<file path="config.mk">
export PLATFORM = asap7
export DESIGN_NAME = counter_updown_mod
export DESIGN_NICKNAME = d
export VERILOG_FILES = /design/src/rtl/counter_updown_mod.sv
export SDC_FILE = /design/constraint.sdc
export NUM_CORES = 1
export LEC_CHECK = 0
export ABC_CLOCK_PERIOD_IN_PS = 163
export BUFFER_PORTS_ARGS = -buffer_cell BUFx2_ASAP7_75t_R
export CORE_MARGIN = 1.5
export CORE_UTILIZATION = 45
export CORNER = BC
export DETAILED_ROUTE_END_ITERATION = 6
export GPL_TIMING_DRIVEN = 0
export MAX_ROUTING_LAYER = M5
export PLACE_DENSITY_LB_ADDON = 0.1
export RECOVER_POWER = 25
export SYNTH_ARGS = -nofsm -noshare
export SYNTH_HDL_FRONTEND = slang
export SYNTH_SLANG_ARGS = --single-unit
</file>
<file path="constraint.sdc">
# times in ps, capacitances in fF
create_clock -name clk -period 163 [get_ports clk]
set_input_delay 40.75 -clock clk [delete_from_list [all_inputs] [get_ports clk]]
set_output_delay 40.75 -clock clk [all_outputs]
set_load 10 [all_outputs]
</file>
<file path="src/rtl/counter_updown_mod.sv">
// Modulo-MOD up/down counter with synchronous clear, parallel load, wrap or
// saturate at the range limits, a combinational terminal count for cascading,
// and registered one-cycle wrap/err pulses.
module counter_updown_mod #(
    parameter int              WIDTH    = 4,
    parameter longint unsigned MOD      = 10,
    parameter bit              SATURATE = 1'b0
) (
    input  logic             clk,
    input  logic             reset_n,
    input  logic             clr,
    input  logic             load,
    input  logic [WIDTH-1:0] load_val,
    input  logic             en,
    input  logic             up_dn,
    output logic [WIDTH-1:0] count,
    output logic             tc,
    output logic             wrap,
    output logic             err
);

    // The modulus may equal 2**WIDTH, so it is kept 64-bit and only the
    // top count value is narrowed to the register width.
    localparam logic [WIDTH-1:0] MAX_VAL = WIDTH'(MOD - 64'd1);

    logic             at_max;
    logic             at_zero;
    logic             load_ok;
    logic [WIDTH-1:0] next_count;
    logic             next_wrap;
    logic             next_err;

    assign at_max  = (count == MAX_VAL);
    assign at_zero = (count == '0);
    assign load_ok = (64'(load_val) < MOD);

    // Unregistered so a downstream stage can use it as its enable on the same edge.
    assign tc = en & ((up_dn & at_max) | (~up_dn & at_zero));

    always_comb begin
        next_count = count;
        next_wrap  = 1'b0;
        next_err   = 1'b0;
        if (clr) begin
            next_count = '0;
        end else if (load) begin
            if (load_ok) begin
                next_count = load_val;
            end else begin
                next_count = MAX_VAL;
                next_err   = 1'b1;
            end
        end else if (en) begin
            if (up_dn) begin
                if (!at_max) begin
                    next_count = count + WIDTH'(1);
                end else if (!SATURATE) begin
                    next_count = '0;
                    next_wrap  = 1'b1;
                end
            end else begin
                if (!at_zero) begin
                    next_count = count - WIDTH'(1);
                end else if (!SATURATE) begin
                    next_count = MAX_VAL;
                    next_wrap  = 1'b1;
                end
            end
        end
    end

    always_ff @(posedge clk or negedge reset_n) begin
        if (!reset_n) begin
            count <= '0;
            wrap  <= 1'b0;
            err   <= 1'b0;
        end else begin
            count <= next_count;
            wrap  <= next_wrap;
            err   <= next_err;
        end
    end

endmodule

</file>
# [Word-level counts from Yosys, hierarchy flattened]
# Index checks and enable logic that the tools add are counted.
[totals] reg_bits=6 in_bits=10 output_inout_bits=7 wordCells=30
[op_classes] n_addsub=2 magnitude_cmp=1 n_eq_ne=1 mux=16 bitwise=5 n_reduce_logical=2
[op_table] operator="$mux W4" n=7
[op_table] operator="$mux W1" n=9
[op_table] operator="$add A4 B1 Y4 const B" n=1
[op_table] operator="$eq A4 B4 Y1 const B" n=1
[op_table] operator="$logic_not A4 Y1" n=1
[op_table] operator="$lt A4 B4 Y1 const B" n=1
[op_table] operator="$sub A4 B1 Y4 const B" n=1
[op_table] operator="$and A1 B1 Y1" n=3
[op_table] operator="$reduce_bool A3 Y1" n=1
[op_table] operator="$not A1 Y1" n=1
[op_table] operator="$or A1 B1 Y1" n=1

# [Longest topological paths before layout]
# Gate-level depths: netlist of run 1.
[depth] word_depth=6 depth_mapped=5

# [Worst setup path after synthesis of run 1]
# No wires, ideal clock.
[synth_timing] path_kind="flip-flop to output port" from="reg count[0]" to="out tc" arrival_time_ps=130.0 path_slack_ps=-7.7 stages_incl_launch_ff=5 path_cell_list="DFFASRHQNx1 BUFx6f INVx2 AND3x1 OA21x2"
[synth_between] elab_chain_cells=4 elab_cells_between_ends=6
[synth_lines] element="from (decl)" line="16" source="output logic [WIDTH-1:0] count,"
[synth_lines] element="from (signal assigned)" line="78" source="count <= next_count;"
[synth_lines] element="$eq A4 B4 Y1 / $logic_not A4 Y1 (equally long branches)" line="33, 34"
[synth_lines] element="$and A1 B1 Y1" line="38" source="assign tc = en & ((up_dn & at_max) | (~up_dn & at_zero));"
[synth_lines] element="$or A1 B1 Y1 (*)" line="38"
[synth_lines] element="$and A1 B1 Y1 (*)" line="38"
[synth_lines] element="to (decl)" line="17" source="output logic tc,"
# Every way passes the cells marked *; elsewhere a longest branch is shown, timed or not.

# [Worst setup path in the final report of run 1]
# Same ends and word-level chain as after synthesis.

==> results of run 1 <==
through the flow:
stage	hold slack, ps	power [mW]	util, %	TNS (ps)	cell area [um2]
2_1_floorplan	23.8	0.124	-	0	8.54
3_3_place_gp	43.6	0.142	60.8	-11.4	10.5
3_5_place_dp	43.8	0.142	60.8	-11.4	10.5
4_1_cts	10.3	0.202	67.6	-38.0	11.7
5_1_grt	10.3	0.214	69.7	-85.1	12.0
6_report	10.4	0.208	69.7	-67.2	12.0
layout make-up:
class / count / share of cell area, %
clock buffer: 3 / 1.82
sequential: 6 / 18.9
buffer: 5 / 6.05
tap: 30 / 7.26
inverter: 11 / 5.21
tie: 6 / 2.18
multi-input combinational: 39 / 39.5
timing repair buffer: 22 / 19.1
critical path, cell delays in order, from the launching register on:
cell,delay [ps]
DFFASRHQNx1,42
BUFx6f,17
INVx4,6
AND3x1,17
OA21x2,17
BUFx6f,16
cells in the mapped netlist (2+ instances only):
master       instances  share of area (%)
AND3x1               5                5.3
NAND2x1              2                2.1
OA21x2               5                6.2
AND2x4               2                3.5
OA211x2              4                5.6
AO21x1               2                2.1
DFFASRHQNx1          6                 27
INVx1                6                3.2
BUFx6f               4                7.0
OA31x2               3                7.9
INVx2                4                2.8
NOR2x1               4                4.2
AND4x1               3                3.7
registers in the layout, indices dropped and copies added (netlist names):
name / flops
count: 4
err: 1
wrap: 1
layer usage:
layer	up-vias	track usage (%)	part of all wire (%)	routed length, um
M1	266	-	-	-
M2	342	8.25	39	66
M3	37	8.96	51	87
M4	9	0.324	5.3	9
M5	0	2.72	4.7	8
M6	0	-	0	0
M7	-	-	0	0
placed cells by master, fill, tap and decap left out, drive strengths merged:
cell,synthesis,routed
XOR2,1,1
BUF,5,30
AO21,2,2
AND3,5,5
OA31,3,3
OA211,4,4
NAND2,2,2
AND4,3,3
AOI221,1,1
INV,11,11
XNOR2,1,1
OA21,5,5
AOI211,1,1
TIEHI,1,6
AND2,3,3
OR3,1,1
DFFASRHQN,6,6
NOR2,4,4
AOI21,1,1
AO221,1,1
AO33,1,1
cells by family (layout without fill, tap and decap cells):
family                    count (synthesis)  after routing
xor gates and xnor gates                  2              2
buffers and inverters                    16             41
other                                     1              6
AOI/OAI and AO/OA                        19             19
and+or+nand+nor                          18             18
DFF                                       6              6
power by group through the flow:
stage | Sequential, mW | Clock (mW) | Combinational, mW
global placement | 0.0457 | 0 | 0.0961
floorplan | 0.0457 | 0 | 0.0787
detailed placement | 0.0459 | 0 | 0.0959
finish | 0.0453 | 0.0420 | 0.121
CTS | 0.0454 | 0.0428 | 0.113
global route | 0.0456 | 0.0439 | 0.124
timing repair:
action / 4_1_cts / 5_1_grt
pin swaps: 4 / 2
resized for setup: 16 / 8
setup endpoints to repair: 5 / 8
setup buffers: 6 / 2
worst min-delay path by stage:
stage | start | endpoint | slack, ps | cells after the start
after CTS | reset_n | count[2]$_DFFE_PN0P_ | 10 | 1
after global placement | reset_n | err$_DFF_PN0_ | 44 | 1
after floorplan | reset_n | count[0]$_DFFE_PN0P_ | 24 | 0
after detailed placement | reset_n | err$_DFF_PN0_ | 44 | 1
after global routing | reset_n | count[2]$_DFFE_PN0P_ | 10 | 1
final | reset_n | count[2]$_DFFE_PN0P_ | 10 | 1
==> results by group, run 1 <==
Global route
  – First-pass GRT wire length: 277 um
  – Largest net degree at the start of global routing: 10
  – Gr ovfl total: 0
  – Vias in the first global route: a little under 700
  – GR Util All Layers: 5.45%

Timing
  – Worst-Margin Slew: roughly 35 ps
  – Final Setup Violations: 5
  – Crit path setup slack, layout: -21.5 ps
  – Post-route minimum period: 185 ps
  – Tcrit/Tclk final: 113%
  – Highest clock rate: about 5400 MHz
  – RSZ-0062 raised after global routing: true
  – Final Skew: 1.04 ps
  – Final Hold Fails: 0
  – Number of max-slew violations in the final report: 0
  – Max-slew headroom: between 80% and 90%

Power and ir drop
  – Worst VDD drop: 4820 uV
  – Internal: 0.126 mW
  – Comb power frac: 58.0%
  – Clock power frac: 20.2%
  – Net switching power: between 0.08 and 0.09 mW
  – Flop pwr share: 21.8%
  – Sw frac: between 30% and 40%
  – Pwr Density: 17300 mW/mm2
  – Leakage: 7.31 nW

Clock tree
  – CTS Hold Bufs: 0
  – Clock Tree Buf Depth: 2
  – Htree depth: 1
  – Clock Sinks: 6
  – Root Buffer: BUFx2
  – CTS Buf Count: 3
  – CTS tree: done
  – Worst skew pair latency: 26 ps
  – Clock transition at path regs: 9 ps

Layout
  – Net count, final: 104
  – Multi-input gate area: 4.75 um2
  – Non-filler cells, final: roughly 120
  – Share of cells above drive strength 1: 57.6%
  – Layout area overhead: 45.4%
  – Fill count: 100
  – FF+latch area: 2.27 um2
  – # diodes: 0

Logic synthesis
  – Seq cells post-synth: 6
  – Synth Flop Type: DFFASRHQNx1
  – Async set-reset flop share out of synthesis: 100%
  – Syn avg cell area: 0.134 um2
  – Post-synthesis instance area: 8.28 um2
  – Post-synthesis adder-cell area fraction: 0%
  – Post-synthesis compound-gate area fraction: between 30% and 40%
  – Main combinational cell family by area after synthesis: compound AO/OA/AOI/OAI gates
  – Post-synth cell types: 25
  – Xor/xnor share of the synthesized area: under 10%
  – Yosys Warn Count: 1
  – Post-Synthesis Cells: 62
  – Post-synthesis simple-gate area fraction: 21.0%
  – Sequential element share of the synthesized area: between 20% and 30%

Setup path
  – Crit path launch: count[0]$_DFFE_PN0P_
  – Crit path max fanout: 4
  – Reg2reg end: count[2]$_DFFE_PN0P_
  – Setup crit end: tc
  – Kind of critical path: flop to primary output
  – Flop-to-flop setup slack: -16 ps
  – Critical path required time: about 120 ps
  – Cell count of the worst reg-to-reg path: 8
  – Worst Setup End Kind: primary output
  – Reg-to-Reg Start: count[0]$_DFFE_PN0P_
  – Arr. time, crit path: 144 ps
  – Startpoint types: flop

Worst hold path
  – HP Class: input pin to async pin

Detailed routing
  – Post-route ant nets: 0
  – DRC: 0
  – Vias/cell: 5.36
  – Starting DRT DRC Count: 14
  – Post-Route WL: 171 um
  – DR vias: 654
  – WL/cell: 1.40 um
  – Initial DRT Pass Iterations: 2

Run
  – Max_cap viols: 0

Floorplan
  – Die H: 7.29 um
  – Initial Util: 47.9%
  – Die area: 53.1 um2
  – I/O Pins: 17
  – Core ar.: 17.3 um2
  – FP Rows: 15
  – Die W: 7.29 um

Outcome
  – Status: complete, but fails checks
  – Failing checks: negative setup slack

Place
  – DP Worst Slack: -11.4 ps
  – GP Congestion: about 0.56
  – Hpwl dp: 126 um
  – I/O Buffers: 15
  – Placed cell count: 112
Power figures use the tool's default switching activity.
==> inputs of run 2 (changes only) <==
--- a/config.mk
+++ b/config.mk
@@ -7,13 +7,14 @@
 export LEC_CHECK = 0
 export ABC_CLOCK_PERIOD_IN_PS = 163
 export BUFFER_PORTS_ARGS = -buffer_cell BUFx2_ASAP7_75t_R
-export CORE_MARGIN = 1.5
+export CAP_MARGIN = 0
+export CORE_MARGIN = 0.75
 export CORE_UTILIZATION = 45
 export CORNER = BC
 export DETAILED_ROUTE_END_ITERATION = 6
 export GPL_TIMING_DRIVEN = 0
 export MAX_ROUTING_LAYER = M5
-export PLACE_DENSITY_LB_ADDON = 0.1
+export PLACE_DENSITY = 0.71
 export RECOVER_POWER = 25
 export SYNTH_ARGS = -nofsm -noshare
 export SYNTH_HDL_FRONTEND = slang
==> run 2 against run 1 <==
  * The flow still finishes with violations (negative setup slack)
  * Global-route usage is 3.2 points higher
  * Critical path depth stayed put
  * Combinational power is 4% lower
  * Worst setup slack better by 0.70 ps
  * Via count is 0.15% lower
  * Worst hold slack worse by 0.68 ps
  * Sequential power hardly changed
  * Die area is 37% lower
  * Cell count is 1.6% lower
  * Register-to-register slack better by 17 ps
  * Sequential share of layout area is 0.54 points higher
  * Clock skew hardly changed
==> results by group, run 2 (synthesized netlist as in run 1, its figures left out) <==
Outcome
  – Status: complete, but fails checks (unchanged)
  – Failing checks: negative setup slack (unchanged)

Clock tree
  – CTS tree: done (unchanged)
  – Worst skew pair latency: 26 ps (about the same)
  – Root Buffer: BUFx2 (unchanged)
  – Clock Tree Buf Depth: 2 (unchanged)
  – CTS Hold Bufs: 0 (unchanged)
  – CTS Buf Count: 3 (unchanged)
  – Htree depth: 1 (unchanged)
  – Clock Sinks: 6 (unchanged)
  – Clock transition at path regs: 9 ps (about the same)

Detailed routing
  – Starting DRT DRC Count: 10 (was 14)
  – WL M2: 59 um (was 66 um)
  – Vias/cell: 5.44 (was 5.36)
  – DR vias: 653 (was 654)
  – Post-Route WL: 169 um (was 171 um)
  – WL/cell: 1.41 um (was 1.40 um)
  – M4 Wirelength: 5 um (was 9 um)
  – DRC: 0 (unchanged)
  – Post-route ant nets: 0 (unchanged)
  – Routed M3 length: 94 um (was 87 um)
  – Initial DRT Pass Iterations: 2 (unchanged)

Timing
  – Highest clock rate: 5440 MHz (was 5420 MHz)
  – Hold Slack: 9.76 ps (was 10.4 ps)
  – Final Hold Fails: 0 (unchanged)
  – Worst-Margin Slew: 34.4 ps (was 34.7 ps)
  – Crit path setup slack, layout: -20.8 ps (was -21.5 ps)
  – RSZ-0062 raised after global routing: true (unchanged)
  – Final Skew: 1.09 ps (was 1.04 ps)
  – Tcrit/Tclk final: 113% (about the same)
  – Max-slew headroom: 89.2% (about the same)
  – Post-route minimum period: 184 ps (was 185 ps)
  – Number of max-slew violations in the final report: 0 (unchanged)
  – Final Setup Violations: 2 (was 5)
  – Setup TNS: -30.1 ps (was -67.2 ps)

Layout
  – FF+latch area: 2.27 um2 (unchanged)
  – Max reg flops: 4 (unchanged)
  – Net count, final: 102 (was 104)
  – Largest regs: count: 4 flops, err: 1 flops, wrap: 1 flops (unchanged)
  – Fill count: 96 (was 100)
  – Core Util, Final: 67.8% (was 69.7%)
  – Most common cell after layout, fill and taps aside: BUFx2 (unchanged)
  – Multi-input gate area: 4.75 um2 (unchanged)
  – Highest-count cells in the layout ignoring fill and taps: BUFx2 (14), BUFx6f (8), INVx1 (6), DFFASRHQNx1 (6), TIEHIx1 (6) (was BUFx2 (13), BUFx6f (10), INVx1 (6), DFFASRHQNx1 (6), TIEHIx1 (6))
  – # diodes: 0 (unchanged)
  – Share of cells above drive strength 1: 56.7% (was 57.6%)
  – Layout area overhead: 41.4% (was 45.4%)
  – Reg with most FFs: count (unchanged)

Place
  – I/O Buffers: 15 (unchanged)
  – GP Congestion: 0.548 (was 0.561)
  – Hpwl dp: 125 um (was 126 um)
  – DP Worst Slack: -11.9 ps (was -11.4 ps)

Floorplan
  – FP Rows: 15 (unchanged)
  – Initial Util: 47.9% (unchanged)
  – Die W: 5.79 um (was 7.29 um)
  – Core ar.: 17.3 um2 (unchanged)
  – Die area: 33.5 um2 (was 53.1 um2)
  – I/O Pins: 17 (unchanged)
  – Die H: 5.79 um (was 7.29 um)

Global route
  – GR Util All Layers: 8.60% (was 5.45%)
  – Gr ovfl total: 0 (unchanged)
  – Largest net degree at the start of global routing: 10 (unchanged)
  – First-pass GRT wire length: 275 um (was 277 um)
  – Vias in the first global route: 654 (was 687)

Setup path
  – Startpoint types: flop (unchanged)
  – Arr. time, crit path: 143 ps (was 144 ps)
  – Kind of critical path: flop to primary output (unchanged)
  – Worst Setup End Kind: primary output (unchanged)
  – Crit path max fanout: 4 (unchanged)
  – Critical path required time: 122 ps (about the same)

Run
  – Max_cap viols: 0 (unchanged)

Power and ir drop
  – Pwr Density: 17400 mW/mm2 (was 17300 mW/mm2)
  – Worst VDD drop: 4690 uV (was 4820 uV)
  – Comb power frac: 56.7% (was 58.0%)
  – Clock power frac: 21.2% (was 20.2%)
  – Internal: 0.122 mW (was 0.126 mW)
  – Leakage: 6.83 nW (was 7.31 nW)
  – Flop pwr share: 22.1% (was 21.8%)
  – Net switching power: 0.0823 mW (was 0.0820 mW)
  – Final Power: 0.204 mW (was 0.208 mW)
  – Sw frac: 40.3% (was 39.4%)

Worst hold path
  – HP Class: input pin to async pin (unchanged)
## run 2: through the flow
step	std cells	cell area (um2)
2_1_floorplan	67	8.54
3_3_place_gp	112	10.5
3_5_place_dp	112	10.5
4_1_cts	119	11.4
5_1_grt	120	11.7
6_report	120	11.7
## run 2: final timing paths
kind | slack (ps) | endpoint | from | cells past startpoint
setup / recovery | -21 | tc | count[3]$_DFFE_PN0P_ | 5
hold / removal | 10 | count[1]$_DFFE_PN0P_ | reset_n | 1
setup reg to reg | 1 | count[2]$_DFFE_PN0P_ | count[0]$_DFFE_PN0P_ | 6
hold reg to reg | 62 | count[1]$_DFFE_PN0P_ | count[1]$_DFFE_PN0P_ | 3
max in group asynchronous | 143 | wrap$_DFF_PN0_ | reset_n | 1
min in group clk | 37 | err$_DFF_PN0_ | load_val[1] | 2
## run 2: per-layer routing
layer	vias up	share of wire, %	GRT usage (%)
M7	-	0	-
M6	0	0	-
M5	0	5.3	4.20
M4	12	3.0	1.13
M3	26	56	14.5
M2	353	35	12.2
M1	262	-	-
## run 2: critical path: stages (launching register included)
cell and delay [ps]:
DFFASRHQNx1 42, BUFx6f 17, INVx4 6, AND3x1 16, OA21x2 17, BUFx6f 16
## run 2: layout make-up
cell class | instances | area share (%)
clock buffer | 3 | 1.87
multi-input combinational | 39 | 40.6
sequential | 6 | 19.4
timing repair buffer | 20 | 16.8
inverter | 11 | 5.35
buffer | 5 | 6.23
tie | 6 | 2.24
tap | 30 | 7.47
## run 2: what timing repair did
item,CTS,global route
setup endpoints to repair,5,7
setup buffers,4,2
resized for setup,13,6
pin swaps,3,1
## run 2: power by group through the flow
| stage | sequential [mW] | combinational (mW) | clock, mW |
|---|---|---|---|
| 3_5_place_dp | 0.0458 | 0.0960 | 0 |
| 3_3_place_gp | 0.0457 | 0.0959 | 0 |
| 6_report | 0.0452 | 0.116 | 0.0432 |
| 2_1_floorplan | 0.0457 | 0.0787 | 0 |
| 4_1_cts | 0.0453 | 0.109 | 0.0437 |
| 5_1_grt | 0.0455 | 0.120 | 0.0459 |
==> inputs of run 3 (changes only) <==
--- a/config.mk
+++ b/config.mk
@@ -16,6 +16,7 @@
 export MAX_ROUTING_LAYER = M5
 export PLACE_DENSITY = 0.71
 export RECOVER_POWER = 25
+export SKIP_LAST_GASP = 1
 export SYNTH_ARGS = -nofsm -noshare
 export SYNTH_HDL_FRONTEND = slang
 export SYNTH_SLANG_ARGS = --single-unit
==> run 3 against run 2 <==
  * The run still ends with negative setup slack unresolved
  * Design area is 0.25% higher
  * Flip-flop and latch count stayed put
  * Routed wire length is 4.1% lower
  * Non-clock buffer count stayed put
  * Power hardly changed
  * Global-route usage is 0.29 points lower
  * Critical endpoint unchanged
  * Largest cell class unchanged
==> results by group, run 3 (synthesized netlist as in run 1, its figures left out) <==
Setup path
  – Crit path max fanout: 4 (unchanged)
  – CP delay by family, top: flip-flops (unchanged)
  – Critical path, cell by cell: BUFx6f > INVx4 > AND3x1 > OA21x2 > BUFx6f (unchanged)
  – Arr. time, crit path: 143 ps (about the same)
  – Most frequent CP cell: BUFx6f (unchanged)
  – Reg-to-Reg Start: count[0]$_DFFE_PN0P_ (unchanged)
  – Crit path launch: count[0]$_DFFE_PN0P_ (was count[3]$_DFFE_PN0P_)
  – Critical path required time: 122 ps (about the same)
  – Startpoint types: flop (unchanged)
  – Flop-to-flop setup slack: -6 ps (was 1 ps)
  – Crit-path max cell delay: 42 ps (about the same)
  – Cell count of the worst reg-to-reg path: 7 (was 6)
  – Reg2reg end: count[2]$_DFFE_PN0P_ (unchanged)
  – Slowest-stage cell, CP: DFFASRHQNx1 (unchanged)
  – CP bufs+invs: 3 (unchanged)
  – Worst Setup End Kind: primary output (unchanged)
  – Kind of critical path: flop to primary output (unchanged)

Timing
  – Final Hold Fails: 0 (unchanged)
  – Tcrit/Tclk final: 113% (about the same)
  – Final Setup Violations: 4 (was 2)
  – Setup TNS: -33.4 ps (was -30.1 ps)
  – Post-route minimum period: 184 ps (about the same)
  – Hold Slack: 9.85 ps (was 9.76 ps)
  – Highest clock rate: 5450 MHz (was 5440 MHz)
  – Max-slew headroom: 89.2% (about the same)
  – RSZ-0062 raised after global routing: true (unchanged)
  – Worst-Margin Slew: 34.4 ps (about the same)
  – Crit path setup slack, layout: -20.5 ps (was -20.8 ps)
  – Number of max-slew violations in the final report: 0 (unchanged)
  – Final Skew: 1.08 ps (was 1.09 ps)

Floorplan
  – I/O Pins: 17 (unchanged)
  – Die W: 5.79 um (unchanged)
  – Core ar.: 17.3 um2 (unchanged)
  – FP Rows: 15 (unchanged)
  – Initial Util: 47.9% (unchanged)
  – Die H: 5.79 um (unchanged)
  – Die area: 33.5 um2 (unchanged)

Layout
  – Fill count: 92 (was 96)
  – Finished Cell Area: 11.7 um2 (about the same)
  – Net count, final: 102 (unchanged)
  – Share of cells above drive strength 1: 56.7% (unchanged)
  – Layout area overhead: 41.7% (was 41.4%)
  – FF+latch area: 2.27 um2 (unchanged)
  – Most common cell after layout, fill and taps aside: BUFx2 (unchanged)
  – Reg with most FFs: count (unchanged)
  – Highest-count cells in the layout ignoring fill and taps: BUFx2 (14), BUFx6f (8), INVx1 (6), DFFASRHQNx1 (6), TIEHIx1 (6) (unchanged)
  – Multi-input gate area: 4.75 um2 (unchanged)
  – # diodes: 0 (unchanged)
  – Max reg flops: 4 (unchanged)
  – Largest regs: count: 4 flops, err: 1 flops, wrap: 1 flops (unchanged)

Global route
  – Largest net degree at the start of global routing: 10 (unchanged)
  – Vias in the first global route: 650 (was 654)
  – GR Util All Layers: 8.32% (was 8.60%)
  – First-pass GRT wire length: 268 um (was 275 um)
  – Gr ovfl total: 0 (unchanged)

Power and ir drop
  – Worst VDD drop: 4400 uV (was 4690 uV)
  – Pwr Density: 17400 mW/mm2 (about the same)
  – Leakage: 6.90 nW (was 6.83 nW)

Clock tree
  – Root Buffer: BUFx2 (unchanged)
  – CTS tree: done (unchanged)
  – Htree depth: 1 (unchanged)
  – Clock Sinks: 6 (unchanged)
  – Clock transition at path regs: 9 ps (about the same)
  – Clock Tree Buf Depth: 2 (unchanged)
  – CTS Buf Count: 3 (unchanged)
  – Worst skew pair latency: 26 ps (about the same)

Detailed routing
  – Starting DRT DRC Count: 13 (was 10)
  – DR vias: 652 (was 653)
  – WL M2: 57 um (was 59 um)
  – DRC: 0 (unchanged)
  – Routed M3 length: 85 um (was 94 um)
  – WL/cell: 1.35 um (was 1.41 um)
  – Initial DRT Pass Iterations: 2 (unchanged)
  – Post-Route WL: 162 um (was 169 um)
  – M4 Wirelength: 10 um (was 5 um)
  – Vias/cell: 5.43 (was 5.44)
  – Post-route ant nets: 0 (unchanged)

Outcome
  – Failing checks: negative setup slack (unchanged)
  – Status: complete, but fails checks (unchanged)

Place
  – DP Area: 10.5 um2 (unchanged)
  – Hpwl dp: 125 um (unchanged)
  – GP Congestion: 0.548 (unchanged)
  – I/O Buffers: 15 (unchanged)

Run
  – Max_cap viols: 0 (unchanged)

Worst hold path
  – HP Class: input pin to async pin (unchanged)
-- run 3: cell count changes in the layout (fill, tap and decap cells not counted) --
| cell | previous run | this run |
|---|---|---|
| BUFx4f | 1 | 2 |
| BUFx3 | 4 | 3 |
-- run 3: metrics by stage --
stage / util, % / std cells / power [mW] / worst slack [ps]
after floorplan: - / 67 / 0.124 / 1.18
after global placement: 60.8 / 112 / 0.142 / -11.2
after detailed placement: 60.8 / 112 / 0.142 / -11.9
after CTS: 65.5 / 119 / 0.196 / -21.5
after global routing: 67.9 / 120 / 0.211 / -26.2
final: 67.9 / 120 / 0.204 / -20.5
-- run 3: routing by layer --
layer | track usage (%) | share of wire (%)
M6 | - | 0
M5 | 4.20 | 5.6
M3 | 13.6 | 52
M7 | - | 0
M2 | 12.2 | 35
M4 | 1.13 | 6.2
-- run 3: how the worst max path moves through the flow --
stage / depth (start not counted) / endpoint / slack (ps)
global route: 5 / tc / -26
global placement: 5 / tc / -11
finish: 5 / tc / -21
detailed placement: 5 / tc / -12
floorplan: 4 / tc / 1
CTS: 5 / tc / -21
-- run 3: power by group --
| part | total, mW | internal [mW] | switching [mW] |
|---|---|---|---|
| registers | 0.0452 | 0.0431 | 0.00217 |
| logic | 0.116 | 0.0549 | 0.0609 |
| clock network | 0.0431 | 0.0244 | 0.0187 |
-- run 3: what timing repair did --
item | 4_1_cts | 5_1_grt
setup buffers | 4 | 2
pin swaps | 1 | 5
hold buffers | 0 | 0
gates resized for setup | 10 | 8
endpoints found under the setup margin | 5 | 7
-- run 3: layout make-up --
cell class	instances	area share, %
plain buffers	5	6.21
clock buffers	3	1.86
inverters	11	5.34
multi-input cells	39	40.5
flip-flops and latches	6	19.4
well taps	30	7.45
tie cells	6	2.24
repair buffers	20	17.0
